Note: the PDK is modified. The flow below ran on IHP SG13G2 with a modified .lib file, in which the cells' delays, pin capacitances and power were randomly rescaled. The results are therefore not those of the original IHP SG13G2. The other PDK files (.lef, .gds, wire RC) are unchanged.

File: config.mk
export PLATFORM = ihp-sg13g2
export DESIGN_NAME = word_packer_flat
export DESIGN_NICKNAME = d
export VERILOG_FILES = /design/src/rtl/word_packer_if.sv /design/src/rtl/word_packer.sv /design/src/flat_wrapper.sv
export SDC_FILE = /design/constraint.sdc
export NUM_CORES = 1
export LEC_CHECK = 0
export BUFFER_PORTS_ARGS = -buffer_cell sg13g2_buf_2
export CAP_MARGIN = 10
export CORE_ASPECT_RATIO = 1.5
export CORE_MARGIN = 20
export CORE_UTILIZATION = 39
export DETAILED_ROUTE_END_ITERATION = 10
export HOLD_SLACK_MARGIN = 0.05
export LIB_FILES = /design/modified/sg13g2_stdcell_typ_1p20V_25C.lib
export PLACE_DENSITY = 0.58
export SLEW_MARGIN = 20
export SYNTH_ARGS = -nofsm -noshare
export SYNTH_HDL_FRONTEND = slang
export SYNTH_SLANG_ARGS = --single-unit
File: constraint.sdc
create_clock -name clk -period 1.43 [get_ports clk]
set_input_delay 0.143 -clock clk [delete_from_list [all_inputs] [get_ports clk]]
set_output_delay 0.143 -clock clk [all_outputs]
set_load 0.01 [all_outputs]
File: src/rtl/word_packer_if.sv
// Byte-in / word-out handshake bundle for word_packer.
// master drives bytes, flush and out_ready; slave is the packer itself.
interface word_packer_if;
   logic [7:0]  in_data;
   logic        in_valid;
   logic        in_ready;
   logic        flush;
   logic [31:0] out_data;
   logic [2:0]  out_bytes;
   logic        out_valid;
   logic        out_ready;

   modport master (
      output in_data, in_valid, flush, out_ready,
      input  in_ready, out_data, out_bytes, out_valid
   );

   modport slave (
      input  in_data, in_valid, flush, out_ready,
      output in_ready, out_data, out_bytes, out_valid
   );
endinterface

File: src/rtl/word_packer.sv
// Packs a byte stream big-endian into 32-bit words; flush emits a padded
// partial word with its byte count. The byte count doubles as the FSM state.
module word_packer #(
   parameter logic [7:0] PAD_BYTE = 8'h00
) (
   input logic          clk,
   input logic          reset,
   word_packer_if.slave bus
);

   typedef enum logic [1:0] {EMPTY, B1, B2, B3} cnt_e;

   cnt_e        cnt, cnt_next;
   logic [23:0] acc, acc_next;
   logic        flush_pend, flush_pend_next;
   logic [31:0] out_data, out_data_next;
   logic [2:0]  out_bytes, out_bytes_next;
   logic        out_valid, out_valid_next;

   logic        slot_free;
   logic        in_ready;
   logic        accept;
   logic [2:0]  k;
   logic [23:0] acc_ins;
   logic        emit;
   logic [31:0] word;
   logic [2:0]  word_bytes;

   // Keep the first n lanes of raw, replace the rest with PAD_BYTE.
   function automatic logic [31:0] pad_word(input logic [31:0] raw, input logic [2:0] n);
      logic [31:0] w;
      w = '0;
      for (int i = 0; i < 4; i++)
         w[31-8*i -: 8] = (3'(i) < n) ? raw[31-8*i -: 8] : PAD_BYTE;
      return w;
   endfunction

   always_comb begin
      // NOTE: every variable gets a default before any branch, so no path leaves it unassigned and no latch is inferred.
      slot_free       = !out_valid || bus.out_ready;
      in_ready        = !flush_pend && (cnt != B3 || slot_free);
      accept          = bus.in_valid && in_ready;
      k               = {1'b0, cnt} + {2'b00, accept};
      acc_ins         = acc;
      cnt_next        = cnt;
      acc_next        = acc;
      flush_pend_next = flush_pend;
      out_data_next   = out_data;
      out_bytes_next  = out_bytes;
      out_valid_next  = out_valid && !bus.out_ready;
      emit            = 1'b0;
      word            = '0;
      word_bytes      = k;

      if (accept) begin
         case (cnt)
            EMPTY:   acc_ins[23:16] = bus.in_data;
            B1:      acc_ins[15:8]  = bus.in_data;
            B2:      acc_ins[7:0]   = bus.in_data;
            default: ;
         endcase
      end

      if (flush_pend) begin
         // in_ready is low here, so no byte arrives and any new flush is absorbed.
         if (slot_free) begin
            emit            = 1'b1;
            word            = pad_word({acc, PAD_BYTE}, {1'b0, cnt});
            word_bytes      = {1'b0, cnt};
            cnt_next        = EMPTY;
            flush_pend_next = 1'b0;
         end
      end else if (accept && cnt == B3) begin
         emit       = 1'b1;
         word       = {acc, bus.in_data};
         word_bytes = 3'd4;
         cnt_next   = EMPTY;
      end else if (bus.flush && k != 3'd0) begin
         if (slot_free) begin
            emit     = 1'b1;
            word     = pad_word({acc_ins, PAD_BYTE}, k);
            cnt_next = EMPTY;
         end else begin
            acc_next        = acc_ins;
            cnt_next        = cnt_e'(k[1:0]);
            flush_pend_next = 1'b1;
         end
      end else if (accept) begin
         acc_next = acc_ins;
         cnt_next = cnt_e'(k[1:0]);
      end

      if (emit) begin
         out_data_next  = word;
         out_bytes_next = word_bytes;
         out_valid_next = 1'b1;
      end
   end

   always_ff @(posedge clk) begin
      // NOTE: non-blocking assignments make every register update from pre-edge values, independent of statement order.
      if (reset) begin
         cnt        <= EMPTY;
         acc        <= '0;
         flush_pend <= 1'b0;
         out_data   <= '0;
         out_bytes  <= '0;
         out_valid  <= 1'b0;
      end else begin
         cnt        <= cnt_next;
         acc        <= acc_next;
         flush_pend <= flush_pend_next;
         out_data   <= out_data_next;
         out_bytes  <= out_bytes_next;
         out_valid  <= out_valid_next;
      end
   end

   assign bus.in_ready  = in_ready;
   assign bus.out_data  = out_data;
   assign bus.out_bytes = out_bytes;
   assign bus.out_valid = out_valid;

endmodule
File: src/flat_wrapper.sv
// flat-port wrapper written by rule: the top's interface ports become plain ports
module word_packer_flat 
#(
   parameter logic [7:0] PAD_BYTE = 8'h00
)
  (clk, reset, bus_in_data, bus_in_valid, bus_flush, bus_out_ready, bus_in_ready, bus_out_data, bus_out_bytes, bus_out_valid);
  word_packer_if bus_i ();
  input logic clk;
  input logic reset;
  input wire logic [$bits(bus_i.in_data)-1:0] bus_in_data;
  input wire logic [$bits(bus_i.in_valid)-1:0] bus_in_valid;
  input wire logic [$bits(bus_i.flush)-1:0] bus_flush;
  input wire logic [$bits(bus_i.out_ready)-1:0] bus_out_ready;
  output wire logic [$bits(bus_i.in_ready)-1:0] bus_in_ready;
  output wire logic [$bits(bus_i.out_data)-1:0] bus_out_data;
  output wire logic [$bits(bus_i.out_bytes)-1:0] bus_out_bytes;
  output wire logic [$bits(bus_i.out_valid)-1:0] bus_out_valid;
  assign bus_i.in_data = bus_in_data;
  assign bus_i.in_valid = bus_in_valid;
  assign bus_i.flush = bus_flush;
  assign bus_i.out_ready = bus_out_ready;
  assign bus_in_ready = bus_i.in_ready;
  assign bus_out_data = bus_i.out_data;
  assign bus_out_bytes = bus_i.out_bytes;
  assign bus_out_valid = bus_i.out_valid;
  word_packer #(.PAD_BYTE(PAD_BYTE)) u_core (.clk(clk), .reset(reset), .bus(bus_i));
endmodule
File: ihp-sg13g2_excerpts/config.mk
# From ihp-sg13g2/config.mk (excerpt)
# The design's config.mk overrides what is set with ?=.
export DONT_USE_CELLS += \
sg13g2_lgcp_1 \
sg13g2_sighold \
sg13g2_slgcp_1 \
sg13g2_dfrbp_2
export CORE_MARGIN ?= 17.5
export PLACE_DENSITY ?= 0.65
export MIN_ROUTING_LAYER    ?= Metal2
export MAX_ROUTING_LAYER    ?= Metal5
File: ihp-sg13g2_excerpts/tech.lef
# From ihp-sg13g2/lef/sg13g2_tech.lef (excerpt)
LAYER Metal2
  TYPE ROUTING ;
  DIRECTION VERTICAL ;
  PITCH 0.48 ;
  WIDTH 0.20 ;
END Metal2
LAYER Metal3
  TYPE ROUTING ;
  DIRECTION HORIZONTAL ;
  PITCH 0.42 ;
  WIDTH 0.20 ;
END Metal3
LAYER Metal4
  TYPE ROUTING ;
  DIRECTION VERTICAL ;
  PITCH 0.48 ;
  WIDTH 0.20 ;
END Metal4
LAYER Metal5
  TYPE ROUTING ;
  DIRECTION HORIZONTAL ;
  PITCH 0.42 ;
  WIDTH 0.20 ;
END Metal5
# From ihp-sg13g2/lef/sg13g2_stdcell.lef (excerpt)
SITE CoreSite
  CLASS CORE ;
  SIZE 0.48 BY 3.78 ;
END CoreSite
File: ihp-sg13g2_excerpts/setRC.tcl
# From ihp-sg13g2/setRC.tcl (excerpt)
# kohm/um and pF/um, for estimates until the routed wires are extracted.
set_layer_rc -layer Metal2 -resistance 2.53519E-03 -capacitance 1.69121E-04
set_layer_rc -layer Metal3 -resistance 1.54329E-03 -capacitance 1.82832E-04
set_layer_rc -layer Metal4 -resistance 6.31424E-04 -capacitance 1.66454E-04
set_layer_rc -layer Metal5 -resistance 6.84051E-04 -capacitance 8.57431E-05
set_wire_rc -signal -resistance 2.07259E-03 -capacitance 1.73072E-04
set_wire_rc -clock -resistance 2.48603E-03 -capacitance 1.44812E-04
File: ihp-sg13g2_excerpts/modified/cells.lib
/* modified .lib: these are not the original PDK's values */
/* An excerpt, not the whole library; the values are the modified ones that the flow read. Cells:
   for some kinds of gate, the type with the most total area after synthesis of run 1. It also
   covers part of the worst setup path after synthesis of run 1. Delay tables are given for some
   arcs of that path, cut to the rows and columns near its slews and loads. Further tables are
   examples, with their first few index points only. Other cells, attributes and tables are omitted.
   */
/* /design/modified/sg13g2_stdcell_typ_1p20V_25C.lib (modified) */
library (sg13g2_stdcell_typ_1p20V_25C) {
  delay_model : table_lookup;
  capacitive_load_unit (1,pf);
  leakage_power_unit : "1pW";
  time_unit : "1ns";
  voltage_unit : "1V";
  nom_voltage : 1.2;
  power_lut_template (POWER_7x7ds1) {
    variable_1 : input_transition_time;
    variable_2 : total_output_net_capacitance;
  }
  lu_table_template (TIMING_DELAY_7x7ds1) {
    variable_1 : input_net_transition;
    variable_2 : total_output_net_capacitance;
  }
  power_lut_template (passive_POWER_7x1ds1) {
    variable_1 : input_transition_time;
  }
  cell (sg13g2_a21oi_1) {
    area : 9.072;
    cell_leakage_power : 246.126;
    pin (Y) {
      direction : "output";
      function : "!((A1*A2)+B1)";
      max_capacitance : 0.3;
      timing () {
        related_pin : "A2";
        timing_sense : negative_unate;
        timing_type : combinational;
        cell_fall (TIMING_DELAY_7x7ds1) {
          index_1 ("0.0966, 0.174");
          index_2 ("0.001, 0.0234, 0.039");
          values ( \
            "0.0870302, 0.2107, 0.288149", \
            "0.109747, 0.249508, 0.330074" \
          );
        }
      }
      internal_power () {
        related_pin : "B1";
        rise_power (POWER_7x7ds1) {
          index_1 ("0.0186, 0.0966, 0.174");
          index_2 ("0.001, 0.0234, 0.039");
          values ( \
            "0.00174178, 0.0020893, 0.00205724", \
            "0.00169561, 0.00189601, 0.00193331", \
            "0.00181521, 0.00183655, 0.00188277" \
          );
        }
      }
    }
    pin (A1) {
      direction : "input";
      capacitance : 0.00334545;
    }
    pin (A2) {
      direction : "input";
      capacitance : 0.00338493;
    }
    pin (B1) {
      direction : "input";
      capacitance : 0.0031949;
    }
  }
  cell (sg13g2_and2_1) {
    area : 9.072;
    cell_leakage_power : 305.494;
    pin (X) {
      direction : "output";
      function : "(A*B)";
      max_capacitance : 0.3;
      timing () {
        related_pin : "A";
        timing_sense : positive_unate;
        timing_type : combinational;
        cell_rise (TIMING_DELAY_7x7ds1) {
          index_1 ("0.0186, 0.0966");
          index_2 ("0.001, 0.0234");
          values ( \
            "0.0662975, 0.135082", \
            "0.0984872, 0.168245" \
          );
        }
      }
    }
    pin (A) {
      direction : "input";
      capacitance : 0.00320363;
    }
    pin (B) {
      direction : "input";
      capacitance : 0.00319551;
    }
  }
  cell (sg13g2_buf_2) {
    area : 9.072;
    pin (X) {
      direction : "output";
      function : "A";
      max_capacitance : 0.6;
      timing () {
        related_pin : "A";
        timing_sense : positive_unate;
        timing_type : combinational;
        cell_rise (TIMING_DELAY_7x7ds1) {
          index_1 ("0.0966, 0.174, 0.3294");
          index_2 ("0.001, 0.0468");
          values ( \
            "0.142133, 0.250379", \
            "0.178954, 0.289452", \
            "0.232244, 0.34917" \
          );
        }
      }
    }
    pin (A) {
      direction : "input";
      capacitance : 0.00324788;
    }
  }
  cell (sg13g2_buf_8) {
    area : 23.5872;
    cell_leakage_power : 1108.3;
    pin (X) {
      direction : "output";
      function : "A";
      max_capacitance : 2.4;
    }
    pin (A) {
      direction : "input";
      capacitance : 0.0106216;
    }
  }
  cell (sg13g2_dfrbpq_1) {
    area : 48.9888;
    cell_leakage_power : 1051.66;
    pin (Q) {
      direction : "output";
      function : "IQ";
      max_capacitance : 0.3;
      timing () {
        related_pin : "CLK";
        timing_sense : non_unate;
        timing_type : rising_edge;
        cell_rise (TIMING_DELAY_7x7ds1) {
          index_1 ("0.0186, 0.0966");
          index_2 ("0.0234, 0.039");
          values ( \
            "0.312394, 0.37347", \
            "0.36618, 0.427419" \
          );
        }
      }
    }
    pin (CLK) {
      direction : "input";
      capacitance : 0.00285277;
      internal_power () {
        rise_power (passive_POWER_7x1ds1) {
          index_1 ("0.0186, 0.0966, 0.174");
          values ( \
            "0.00972118, 0.00938124, 0.00940447" \
          );
        }
      }
    }
    pin (D) {
      direction : "input";
      capacitance : 0.00146221;
    }
    pin (RESET_B) {
      direction : "input";
      capacitance : 0.00523926;
    }
    ff (IQ,IQN) {
      clear : "RESET_B'";
      clocked_on : "CLK";
      next_state : "D";
    }
  }
  cell (sg13g2_inv_1) {
    area : 5.4432;
    cell_leakage_power : 102.695;
    pin (Y) {
      direction : "output";
      function : "!(A)";
      max_capacitance : 0.3;
      timing () {
        related_pin : "A";
        timing_sense : negative_unate;
        timing_type : combinational;
        cell_rise (TIMING_DELAY_7x7ds1) {
          index_1 ("0.0186, 0.0966, 0.174");
          index_2 ("0.001, 0.0234");
          values ( \
            "0.0275567, 0.113762", \
            "0.0533768, 0.170688", \
            "0.0662755, 0.21578" \
          );
        }
      }
    }
    pin (A) {
      direction : "input";
      capacitance : 0.00418648;
    }
  }
  cell (sg13g2_nand2b_1) {
    area : 9.072;
    cell_leakage_power : 246.947;
    pin (Y) {
      direction : "output";
      function : "!(!A_N*B)";
      max_capacitance : 0.3;
      timing () {
        related_pin : "A_N";
        timing_sense : positive_unate;
        timing_type : combinational;
        cell_rise (TIMING_DELAY_7x7ds1) {
          index_1 ("0.0186, 0.0966");
          index_2 ("0.001, 0.0234");
          values ( \
            "0.0520899, 0.117563", \
            "0.0854411, 0.151485" \
          );
        }
      }
      internal_power () {
        related_pin : "B";
        rise_power (POWER_7x7ds1) {
          index_1 ("0.0186, 0.0966");
          index_2 ("0.001, 0.0234, 0.039");
          values ( \
            "0.001813, 0.00194888, 0.00192563", \
            "0.00168462, 0.00183182, 0.00185326" \
          );
        }
      }
    }
    pin (A_N) {
      direction : "input";
      capacitance : 0.00286999;
    }
    pin (B) {
      direction : "input";
      capacitance : 0.00387247;
    }
  }
  cell (sg13g2_nor2b_1) {
    area : 9.072;
    pin (Y) {
      direction : "output";
      function : "!(A+!B_N)";
      max_capacitance : 0.3;
      timing () {
        related_pin : "B_N";
        timing_sense : positive_unate;
        timing_type : combinational;
        cell_rise (TIMING_DELAY_7x7ds1) {
          index_1 ("0.0966, 0.174");
          index_2 ("0.001, 0.0234");
          values ( \
            "0.121243, 0.272533", \
            "0.146037, 0.297535" \
          );
        }
      }
    }
    pin (A) {
      direction : "input";
      capacitance : 0.0039467;
    }
    pin (B_N) {
      direction : "input";
      capacitance : 0.00305901;
    }
  }
  cell (sg13g2_nor3_1) {
    area : 9.072;
    cell_leakage_power : 216.792;
    pin (Y) {
      direction : "output";
      function : "!(A+B+C)";
      max_capacitance : 0.3;
    }
    pin (A) {
      direction : "input";
      capacitance : 0.00406482;
    }
    pin (B) {
      direction : "input";
      capacitance : 0.00408005;
    }
    pin (C) {
      direction : "input";
      capacitance : 0.00391333;
    }
  }
  cell (sg13g2_o21ai_1) {
    area : 9.072;
    cell_leakage_power : 288.739;
    pin (Y) {
      direction : "output";
      function : "!((A1+A2)*B1)";
      max_capacitance : 0.3;
      timing () {
        related_pin : "A1";
        timing_sense : negative_unate;
        timing_type : combinational;
        cell_rise (TIMING_DELAY_7x7ds1) {
          index_1 ("0.0186, 0.0966, 0.174");
          index_2 ("0.001, 0.0234, 0.039");
          values ( \
            "0.0648363, 0.216918, 0.321054", \
            "0.0924879, 0.248351, 0.352762", \
            "0.110467, 0.275252, 0.380045" \
          );
        }
      }
    }
    pin (A1) {
      direction : "input";
      capacitance : 0.00431558;
    }
    pin (A2) {
      direction : "input";
      capacitance : 0.00427597;
    }
    pin (B1) {
      direction : "input";
      capacitance : 0.00410833;
    }
  }
  cell (sg13g2_or2_1) {
    area : 9.072;
    cell_leakage_power : 267.705;
    pin (X) {
      direction : "output";
      function : "(A+B)";
      max_capacitance : 0.3;
      timing () {
        related_pin : "A";
        timing_sense : positive_unate;
        timing_type : combinational;
        cell_rise (TIMING_DELAY_7x7ds1) {
          index_1 ("0.0186, 0.0966");
          index_2 ("0.001, 0.0234, 0.039");
          values ( \
            "0.076095, 0.16516, 0.223795", \
            "0.126266, 0.216038, 0.274744" \
          );
        }
      }
    }
    pin (A) {
      direction : "input";
      capacitance : 0.00288844;
    }
    pin (B) {
      direction : "input";
      capacitance : 0.00268763;
    }
  }
  cell (sg13g2_tiehi) {
    area : 7.2576;
    cell_leakage_power : 80.1312;
    pin (L_HI) {
      direction : "output";
      function : "1";
    }
  }
  cell (sg13g2_xnor2_1) {
    area : 14.5152;
    cell_leakage_power : 399.272;
    pin (Y) {
      direction : "output";
      function : "!(A^B)";
      max_capacitance : 0.3;
      timing () {
        related_pin : "A";
        timing_sense : non_unate;
        timing_type : combinational;
        cell_rise (TIMING_DELAY_7x7ds1) {
          index_1 ("0.0186, 0.0966");
          index_2 ("0.001, 0.0234, 0.039");
          values ( \
            "0.0620116, 0.212513, 0.315036", \
            "0.0934091, 0.249185, 0.352122" \
          );
        }
      }
    }
    pin (A) {
      direction : "input";
      capacitance : 0.00556557;
    }
    pin (B) {
      direction : "input";
      capacitance : 0.00503743;
    }
  }
}
# results with the modified .lib
==> Use of the excerpt's cells after synthesis of run 1 <==
{ "synth_cells_by_type": {"columns": ["cell_type", "n", "area_um2"], "rows": [
  ["dfrbpq_1", 63, 3086.3],
  ["a21oi_1", 65, 589.7],
  ["nand2b_1", 36, 326.6],
  ["o21ai_1", 26, 235.9],
  ["buf_8", 7, 165.1],
  ["nor3_1", 11, 99.8],
  ["buf_2", 6, 54.4],
  ["inv_1", 4, 21.8],
  ["and2_1", 2, 18.1],
  ["xnor2_1", 1, 14.5],
  ["nor2b_1", 1, 9.1],
  ["or2_1", 1, 9.1],
  ["tiehi", 1, 7.3],
  ["types not in the excerpt (18)", 113, 1155.2],
  ["all cells", 337, 5792.8]
]} }

==> Worst setup path after synthesis of run 1, arc by arc <==
Ideal clock, no wire load.
{ "synth_launch": {"kind": "reg-to-reg", "launch_clock_arrival_ns": 0.0000} }
{ "synth_arcs": {"columns": ["cell_type", "pins", "edge_in_out", "input_transition_ns", "fanout", "load_pF", "cell_delay_ns", "t_out_ns"], "rows": [
  ["dfrbpq_1", "CLK to Q", "rise to rise", 0.0000, 5, 0.0239, 0.3015, 0.3015],
  ["nor2b_1", "B_N to Y", "rise to rise", 0.1482, 2, 0.0080, 0.1854, 0.4869],
  ["buf_4", "A to X", "rise to rise", 0.0983, 10, 0.0570, 0.2428, 0.7296],
  ["buf_2", "A to X", "rise to rise", 0.1125, 10, 0.0377, 0.2369, 0.9666],
  ["nor3_1", "A to Y", "rise to fall", 0.1335, 1, 0.0031, 0.0860, 1.0526],
  ["a221oi_1", "C1 to Y", "fall to rise", 0.0740, 1, 0.0034, 0.1194, 1.1719],
  ["a21oi_1", "A2 to Y", "rise to fall", 0.1394, 1, 0.0015, 0.1024, 1.2743]
]} }
{ "synth_path_end": {"arrival_ns": 1.2743, "t_required_ns": 1.2376, "setup_slack_ns": -0.0367} }

# results with the modified .lib
==> results of run 1 <==
-- metal layers --
layer | wire [um] | track usage (%)
Metal5 | 0 | 0
Metal3 | 5290 | 10.3
Metal2 | 7560 | 19.1
Metal4 | 484 | 0
-- kinds of logic (layout without fill, tap and decap cells) --
family | count (synthesis) | after routing
AND/OR/NAND/NOR | 116 | 116
buffers and inverters | 33 | 190
flip-flops | 63 | 63
other | 1 | 63
XOR/XNOR | 1 | 1
AO/OA/AOI/OAI | 123 | 123
-- sequential cells by signal (all words and copies together) (netlist names) --
signal / cells
u_core.acc: 24
u_core.bus.out_bytes: 3
u_core.bus.out_data: 32
u_core.bus.out_valid: 1
u_core.cnt: 2
u_core.flush_pend: 1
-- per-stage QoR --
stage / hold WS (ns) / instance area, um2 / total power (W)
floorplan: 0.279 / 6270 / 0.00239
global placement: 0.397 / 7240 / 0.00254
detailed placement: 0.402 / 7240 / 0.00254
CTS: 0.205 / 8400 / 0.00541
global route: 0.261 / 8530 / 0.00556
finish: 0.234 / 8530 / 0.00539
-- worst reg2reg max path: cells and delay by family (launching register included) --
family                 cells  stage delay [ns]
AOI/OAI and AO/OA          2             0.25
buffers and inverters      3             0.57
DFF                        1             0.36
and+or+nand+nor            2             0.25
-- placed cells by master, fill, tap and decap left out, types with 2 or more instances in the layout --
cell type and count:
dfrbpq_1 60, and2_1 2, a21o_2 2, a21oi_1 58, tiehi 63, nand3_1 25
nor3_2 3, o21ai_1 26, buf_16 16, nand2b_2 2, nor4_2 4, a21oi_2 8
dlygate4sd3_1 10, a21o_1 2, buf_1 67, nor2_2 5, buf_8 22, nor2_1 4
buf_4 4, nor3_1 10, nand3b_1 2, dfrbpq_2 3, a22oi_1 16, buf_2 66
inv_1 3, a221oi_1 11, nand2b_1 35, nand2_1 20
-- cell type report --
class / instances / area [um2] / share of cell area, %
sequential: 63 / 3090 / 36.2
timing repair buffer: 153 / 1690 / 19.8
clock buffer: 32 / 858 / 10.1
inverter: 5 / 34.5 / 0.404
tie: 63 / 457 / 5.36
multi-input combinational: 240 / 2400 / 28.1
-- what timing repair did --
item                                    in CTS  in global routing
endpoints found under the setup margin      63                 64
setup buffers                                7                  3
hold endpoints to repair                    40                  0
resized for setup                           16                 24
pin swaps                                   11                 13
hold buffers                                10                  0
-- power by group --
| part | internal [W] | switching, W |
|---|---|---|
| clock | 0.00208 | 0.000749 |
| combinational | 0.000191 | 0.000216 |
| sequential | 0.00213 | 0.0000212 |
| total | 0.00441 | 0.000986 |
-- worst max path at each step --
stage / from / endpoint / slack, ns / cells past startpoint
floorplan: u_core.cnt[1] / u_core.bus.out_bytes[0] / -0.003 / 7
global placement: u_core.bus.out_valid / u_core.bus.out_data[24] / -0.23 / 6
detailed placement: u_core.bus.out_valid / u_core.bus.out_data[25] / -0.24 / 6
CTS: u_core.bus.out_valid / bus_in_ready / -0.25 / 6
global route: u_core.bus.out_valid / bus_in_ready / -0.30 / 6
finish: u_core.cnt[1] / bus_in_ready / -0.20 / 5
==> results.yml, run 1 <==
critical_path:
  reg2reg_from: "u_core.cnt[1]"
  reg2reg_to: "u_core.bus.out_data[11]"
  critical_path.max_stage_delay_ns: 0.36
  rr_worst_depth: 7
  critical_path_class: "flop to primary output"
  critPathMaxFanout: 6
  r2r_setup_slack_ns: -0.17
  arrival_ns: 1.49
  critPathSlowestCell: "dfrbpq_2"
  start_kind: "flop"
  crit_path_end_kind: "primary output"
  cp.required_ns: 1.29
  path_buf_inv: 3
  cp_cell_sequence: "inv_4 > buf_8 > nor2_1 > a21oi_1 > buf_2"
  path_delay_family: "buffers and inverters"
synth:
  ys_seq_area_share_pct: 53.3
  synth_top_area_share_pct: 53.3
  synth_most_common_cell: "a21oi_1"
  synth_area_leaders: "dfrbpq_1, a21oi_1, nand2b_1"
  yosys-mux-area-fraction_pct: 0
  yosysUniqueCellTypes: 31
  synth-simple-area-share_pct: 18.7
  synthCells: 337
  synth_xor_area_share_pct: 0.251
  synth-main-ff-cell: "dfrbpq_1"
  synth_compound_area_share_pct: 21.1
  ys_top_cells_by_count: "a21oi_1, dfrbpq_1, nand2b_1"
  synth_warnings: 1
  ys_seq_elements: 63
  synth_area_um2: 5790
  synth_comb_area_leader: "compound AO/OA/AOI/OAI gates"
  synth_top_area_cell: "dfrbpq_1"
  avgSynthCellArea_um2: 17.2
power:
  p_leak_nw: 625
  p_per_area_nw_per_um2: 632
  vdd_ir_drop_max_uv: 11900
job:
  cap_violations: 0
floorplanning:
  io_pins: 50
  initial_core_util_pct: 40.8
  die-area_um2: 26400
  die_y_um: 189
  coreArea_um2: 14200
  die_w_um: 140
  rows: 38
  nWellTaps: 0
sta:
  worst_slew_pin_slew_ns: 0.305
  min_period_ns: 1.63
  setup_tns_ns: -6.55
  setup_slack_ns: -0.200
  slew_headroom_pct: 87.8
  fin_skew_ns: 0.00561
  fmax_ghz: 0.614
  rsz0062_at_grt: "true"
  hold_violations: 0
  final-setup-viol-count: 59
  drv_fanout: 1
  min_period_over_period_pct: 114
  drv_slew: 0
clock_tree:
  cts_sinks: 63
  insertion_delay_ns: 0.52
  cts_max_level: 4
  cts_buffers: 17
  clk_pin_slew_ns: 0.05
  clock_path_buffers: 2
  tritoncts: "built"
  cts-root-buf: "buf_8"
placed_design:
  dp_hpwl_mm: 10.1
  place_ws_ns: -0.244
  port_buffers: 49
  dp_cells: 505
  gp_congestion: 0.486
drt:
  wl_per_cell_um: 24.0
  ant_nets: 0
  drt_iter0_drc: 195
  via_count: 3080
  dr.pass1.iters: 4
  vias_per_cell: 5.54
  wl_mm: 13.3
  drc: 0
global_routing:
  grt_pass1_wl_mm: 20.7
  grt_pass1_vias: 3123
  grt_use_total_pct: 7.07
  grt_start_max_net_pins: 17
  overflow: 0
  antenna_found_initial: 0
worst_hold_path:
  worst_hold_path.num_cells: 5
  worstHoldEndpoint: "u_core.cnt[0]"
  hp-start: "bus_out_ready"
  worstHoldPathType: "input pin to flop"
run_status:
  violations: "fanout limit, setup timing"
  status: "complete, but fails checks"
final_layout:
  diodes: 0
  final_cells: 556
  layout-drive-gt1-share_pct: 25.0
  final_util_pct: 60.1
  fillers: 769
  area_delta_synth_final_pct: 47.3
  nets: 556
Power figures use the tool's default switching activity.
==> run 2: changes to the inputs <==
Settings changed: CTS_BUF_LIST set to sg13g2_buf_16.
# results with the modified .lib
==> results.yml, run 2 (same netlist as run 1, synthesis figures left out) <==
run_status:
  status: "complete, but fails checks"
  violations: "fanout limit, setup timing"
power:
  p_per_area_nw_per_um2: 629
  vdd_ir_drop_max_uv: 11700
  p_leak_nw: 631
drt:
  via_count: 3038
  dr.pass1.iters: 4
  drt_iter0_drc: 233
  wl_per_cell_um: 24.4
  vias_per_cell: 5.55
  wl_mm: 13.3
  drc: 0
  ant_nets: 0
critical_path:
  r2r_setup_slack_ns: -0.13
  cp.depth: 6
  reg2reg_from: "u_core.cnt[1]"
  arrival_ns: 1.75
  start_kind: "flop"
  cp.required_ns: 1.62
  path_buf_inv: 2
  critical_path_class: "flop to flop"
  critPathMaxFanout: 7
  reg2reg_to: "u_core.bus.out_data[28]"
  cp_cell_sequence: "nand2_2 > a221oi_1 > buf_4 > buf_1 > nand2b_1 > a21oi_2"
  rr_worst_depth: 6
  critical_path.max_stage_delay_ns: 0.36
  critPathSlowestCell: "dfrbpq_2"
  crit_path_end_kind: "flop"
  path_delay_family: "buffers and inverters"
floorplanning:
  initial_core_util_pct: 40.8
  die-area_um2: 26400
  coreArea_um2: 14200
  nWellTaps: 0
  die_y_um: 189
  rows: 38
  die_w_um: 140
  io_pins: 50
final_layout:
  final_cell_mix: "buf_2, tiehi, dfrbpq_1"
  fillers: 780
  nets: 547
  reg_top3: "u_core.bus.out_data: 32 flops, u_core.acc: 24 flops, u_core.bus.out_bytes: 3 flops"
  regMostFlops: "u_core.bus.out_data"
  layout-drive-gt1-share_pct: 26.5
  diodes: 0
  stdcell_area_um2: 8440
  multi_input_area_um2: 2420
  layout_commonest_cell: "buf_2"
  final-seq-area_um2: 3090
  area_delta_synth_final_pct: 45.6
  largest_reg_flops: 32
  final_util_pct: 59.4
clock_tree:
  clock_path_buffers: 2
  cts_sinks: 63
  cts_max_level: 4
  cts-root-buf: "buf_16"
  insertion_delay_ns: 0.37
  cts_hold_buf: 0
  cts_buffers: 17
  clk_pin_slew_ns: 0.04
  tritoncts: "built"
sta:
  fmax_ghz: 0.641
  drv_slew: 0
  setup_tns_ns: -4.53
  hold_violations: 0
  fin_skew_ns: 0.00720
  drv_fanout: 1
  worst_slew_pin_slew_ns: 0.299
  slew_headroom_pct: 88.1
  min_period_over_period_pct: 109
  fin_hold_ws_ns: 0.0911
  rsz0062_at_grt: "true"
  min_period_ns: 1.56
  setup_slack_ns: -0.129
  final-setup-viol-count: 50
placed_design:
  gp_congestion: 0.486
  port_buffers: 49
  dp_hpwl_mm: 10.1
  placed_cell_area_um2: 7240
global_routing:
  metal3_usage_pct: 10.3
  overflow: 0
  antenna_found_initial: 0
  grt_use_total_pct: 7.06
  grt_pass1_vias: 3090
  grt_pass1_wl_mm: 20.6
  groute.layer.metal2.usage_pct: 19.0
  grt_start_max_net_pins: 17
  use_metal4_pct: 0
  busiest_layer: "Metal2"
worst_hold_path:
  worst_hold_path.num_cells: 2
  worstHoldPathType: "input pin to flop"
  worstHoldEndpoint: "u_core.bus.out_valid"
  hp-start: "reset"
job:
  cap_violations: 0
run 2: changes by cell type in the layout (fill, tap and decap cells not counted), moves of 5 or more:
cell | previous run | this run
a21oi_2 | 8 | 13
dlygate4sd3_1 | 10 | 0
a21oi_1 | 58 | 53
inv_1 | 3 | 19
buf_1 | 67 | 51
run 2: where the power goes:
group / switching, W / internal [W]
sequential: 0.0000207 / 0.00214
clock: 0.000766 / 0.00198
combinational: 0.000218 / 0.000188
total: 0.00100 / 0.00430
run 2: worst reg2reg max path, delay by kind of cell, from the launching register on:
family,cells,stage delay (ns)
and+or+nand+nor,2,0.18
AOI/OAI and AO/OA,2,0.33
buffers and inverters,2,0.50
DFF,1,0.36
run 2: through the flow:
step | setup WS [ns] | total power, W | cells
2_1_floorplan | -0.00345 | 0.00239 | 399
4_1_cts | -0.125 | 0.00531 | 545
6_report | -0.129 | 0.00531 | 547
3_5_place_dp | -0.244 | 0.00254 | 505
5_1_grt | -0.213 | 0.00547 | 547
3_3_place_gp | -0.233 | 0.00254 | 505
run 2: final cells by class:
| type | count | share of cell area (%) |
|---|---|---|
| timing repair buffer | 144 | 18.7 |
| clock buffer | 17 | 9.14 |
| inverter | 5 | 0.387 |
| sequential | 63 | 36.7 |
| tie | 63 | 5.42 |
| clock inverter | 15 | 0.968 |
| multi-input combinational | 240 | 28.7 |
run 2: worst max-delay path by stage:
stage | end | start | slack [ns]
floorplan | u_core.bus.out_bytes[0] | u_core.cnt[1] | -0.003
global placement | u_core.bus.out_data[24] | u_core.bus.out_valid | -0.23
detailed placement | u_core.bus.out_data[25] | u_core.bus.out_valid | -0.24
CTS | bus_in_ready | u_core.bus.out_valid | -0.12
global route | u_core.bus.out_data[23] | u_core.cnt[1] | -0.21
finish | u_core.bus.out_data[28] | u_core.cnt[1] | -0.13
run 2: layer usage:
metal	wire length [um]	up-vias
Metal1	-	1616
Metal2	7720	1359
Metal3	5200	63
Metal4	412	0
Metal5	0	-
run 2: what timing repair did:
item                                    4_1_cts  5_1_grt
pin swaps                                    19        8
setup buffers                                 8        2
resized for setup                            17       29
endpoints found under the setup margin       63       62
==> run 3: changes to the inputs <==
Settings changed: CORE_UTILIZATION 39 to 51, PLACE_DENSITY 0.58 to 0.74.
# results with the modified .lib
==> results.yml, run 3 (same netlist as run 1, synthesis figures left out) <==
run_status:
  status: "complete, but fails checks"
  violations: "fanout limit, setup timing"
drt:
  wirelength_metal2_mm: 7.89
  dr.max_layer_used: "Metal5"
  drt_iter0_drc: 229
  dr.pass1.iters: 5
  vias_per_cell: 5.95
  drc: 0
  ant_nets: 0
  wl_per_cell_um: 25.8
  dr_wl_metal4_um: 880
  routed-wl-metal3_mm: 5.19
  wl_mm: 14.0
  via_count: 3217
sta:
  setup_slack_ns: -0.263
  min_period_ns: 1.69
  fin_skew_ns: 0.0131
  fmax_ghz: 0.591
  hold_violations: 0
  final-setup-viol-count: 61
  min_period_over_period_pct: 118
  drv_fanout: 1
  worst_slew_pin_slew_ns: 0.337
  slew_headroom_pct: 86.6
  rsz0062_at_grt: "true"
  setup_tns_ns: -7.98
  drv_slew: 0
worst_hold_path:
  worstHoldPathType: "input pin to flop"
  worstHoldEndpoint: "u_core.cnt[1]"
  hp-start: "reset"
  worst_hold_path.num_cells: 2
clock_tree:
  insertion_delay_ns: 0.38
  cts_hold_buf: 0
  cts_max_level: 4
  clk_pin_slew_ns: 0.04
  clock_path_buffers: 2
  tritoncts: "built"
  cts_buffers: 17
  cts_sinks: 63
  cts-root-buf: "buf_16"
critical_path:
  r2r_setup_slack_ns: -0.26
  worstSetupStartpoint: "u_core.flush_pend"
  reg2reg_from: "u_core.flush_pend"
  arrival_ns: 1.88
  critPathMaxFanout: 8
  start_kind: "flop"
  reg2reg_to: "u_core.bus.out_data[27]"
  critical_path_class: "flop to flop"
  crit_path_end_kind: "flop"
  cp.required_ns: 1.62
  rr_worst_depth: 6
power:
  p_sw_share_pct: 19.2
  power_w: 0.00534
  p_leak_nw: 359
  clockPowerShare_pct: 51.5
  switchingPower_w: 0.00102
  combPwrFrac_pct: 8.0
  vdd_ir_drop_max_uv: 5860
  seq_power_share_pct: 40.5
  p_int_w: 0.00431
  p_per_area_nw_per_um2: 630
floorplanning:
  die_y_um: 171
  nWellTaps: 0
  io_pins: 50
  initial_core_util_pct: 53.8
  die-area_um2: 21700
  rows: 33
  die_w_um: 127
  coreArea_um2: 10800
final_layout:
  layout_commonest_cell: "buf_2"
  nets: 541
  final_cells: 541
  final_cell_mix: "buf_2, tiehi, dfrbpq_1"
  reg_top3: "u_core.bus.out_data: 32 flops, u_core.acc: 24 flops, u_core.bus.out_bytes: 3 flops"
  fillers: 433
  layout-drive-gt1-share_pct: 27.4
  diodes: 0
  regMostFlops: "u_core.bus.out_data"
  largest_reg_flops: 32
  area_delta_synth_final_pct: 46.3
placed_design:
  dp_hpwl_mm: 9.66
  gp_congestion: 0.487
  port_buffers: 49
  place_ws_ns: -0.214
  dp_cells: 500
global_routing:
  antenna_found_initial: 0
  grt_pass1_wl_mm: 20.6
  grt_use_total_pct: 8.72
  grt_start_max_net_pins: 17
  grt_pass1_vias: 3121
  overflow: 0
job:
  cap_violations: 0
run 3: cell count changes in the layout (fill, tap and decap cells not counted), moves of 2 or more:
cell   delta
inv_2     +2
buf_1     -8
buf_8     +7
buf_4     -5
run 3: final cells by class:
class                   instances  area (um2)  area share (%)
clock buffers                  17         771            9.10
repair buffers                138        1610            19.1
flip-flops and latches         63        3090            36.5
multi-input cells             240        2430            28.6
clock inverters                15        81.6           0.964
tie cells                      63         457            5.40
inverters                       5        30.8           0.364
run 3: metrics by stage:
step           instance area (um2)  utilization, %  hold slack, ns
3_5_place_dp                  7190            66.7           0.404
5_1_grt                       8470            78.6          0.0909
3_3_place_gp                  7190            66.7           0.396
2_1_floorplan                 6270               -           0.279
6_report                      8470            78.6           0.115
4_1_cts                       8250            76.5          0.0830
run 3: power groups by stage:
| stage | Clock, W | Sequential [W] | Combinational [W] |
|---|---|---|---|
| 2_1_floorplan | 0 | 0.00218 | 0.000201 |
| 3_3_place_gp | 0 | 0.00218 | 0.000332 |
| 3_5_place_dp | 0 | 0.00219 | 0.000336 |
| 4_1_cts | 0.00276 | 0.00216 | 0.000380 |
| 5_1_grt | 0.00284 | 0.00216 | 0.000455 |
| 6_report | 0.00275 | 0.00216 | 0.000428 |
run 3: how the worst max path moves through the flow:
stage / slack, ns / endpoint
5_1_grt: -0.32 / u_core.bus.out_data[27]
6_report: -0.26 / u_core.bus.out_data[27]
3_5_place_dp: -0.21 / u_core.bus.out_data[17]
2_1_floorplan: -0.003 / u_core.bus.out_bytes[0]
4_1_cts: -0.17 / u_core.bus.out_data[29]
3_3_place_gp: -0.20 / u_core.bus.out_data[29]
run 3: routing by layer:
metal   track usage, %  up-vias
Metal5               0        -
Metal4               0        4
Metal3            11.8      146
Metal2            24.7     1461
Metal1               -     1606
run 3: what timing repair did:
action                                  4_1_cts  5_1_grt
endpoints found under the setup margin       63       63
resized for setup                            19       31
setup buffers                                 6        3
pin swaps                                    15       10
run 3: worst max-delay path: stages (launching register included):
cell	delay [ns]
dfrbpq_2	0.32
nor2_2	0.13
buf_2	0.17
a221oi_1	0.13
buf_2	0.25
a221oi_1	0.36
a21oi_2	0.14
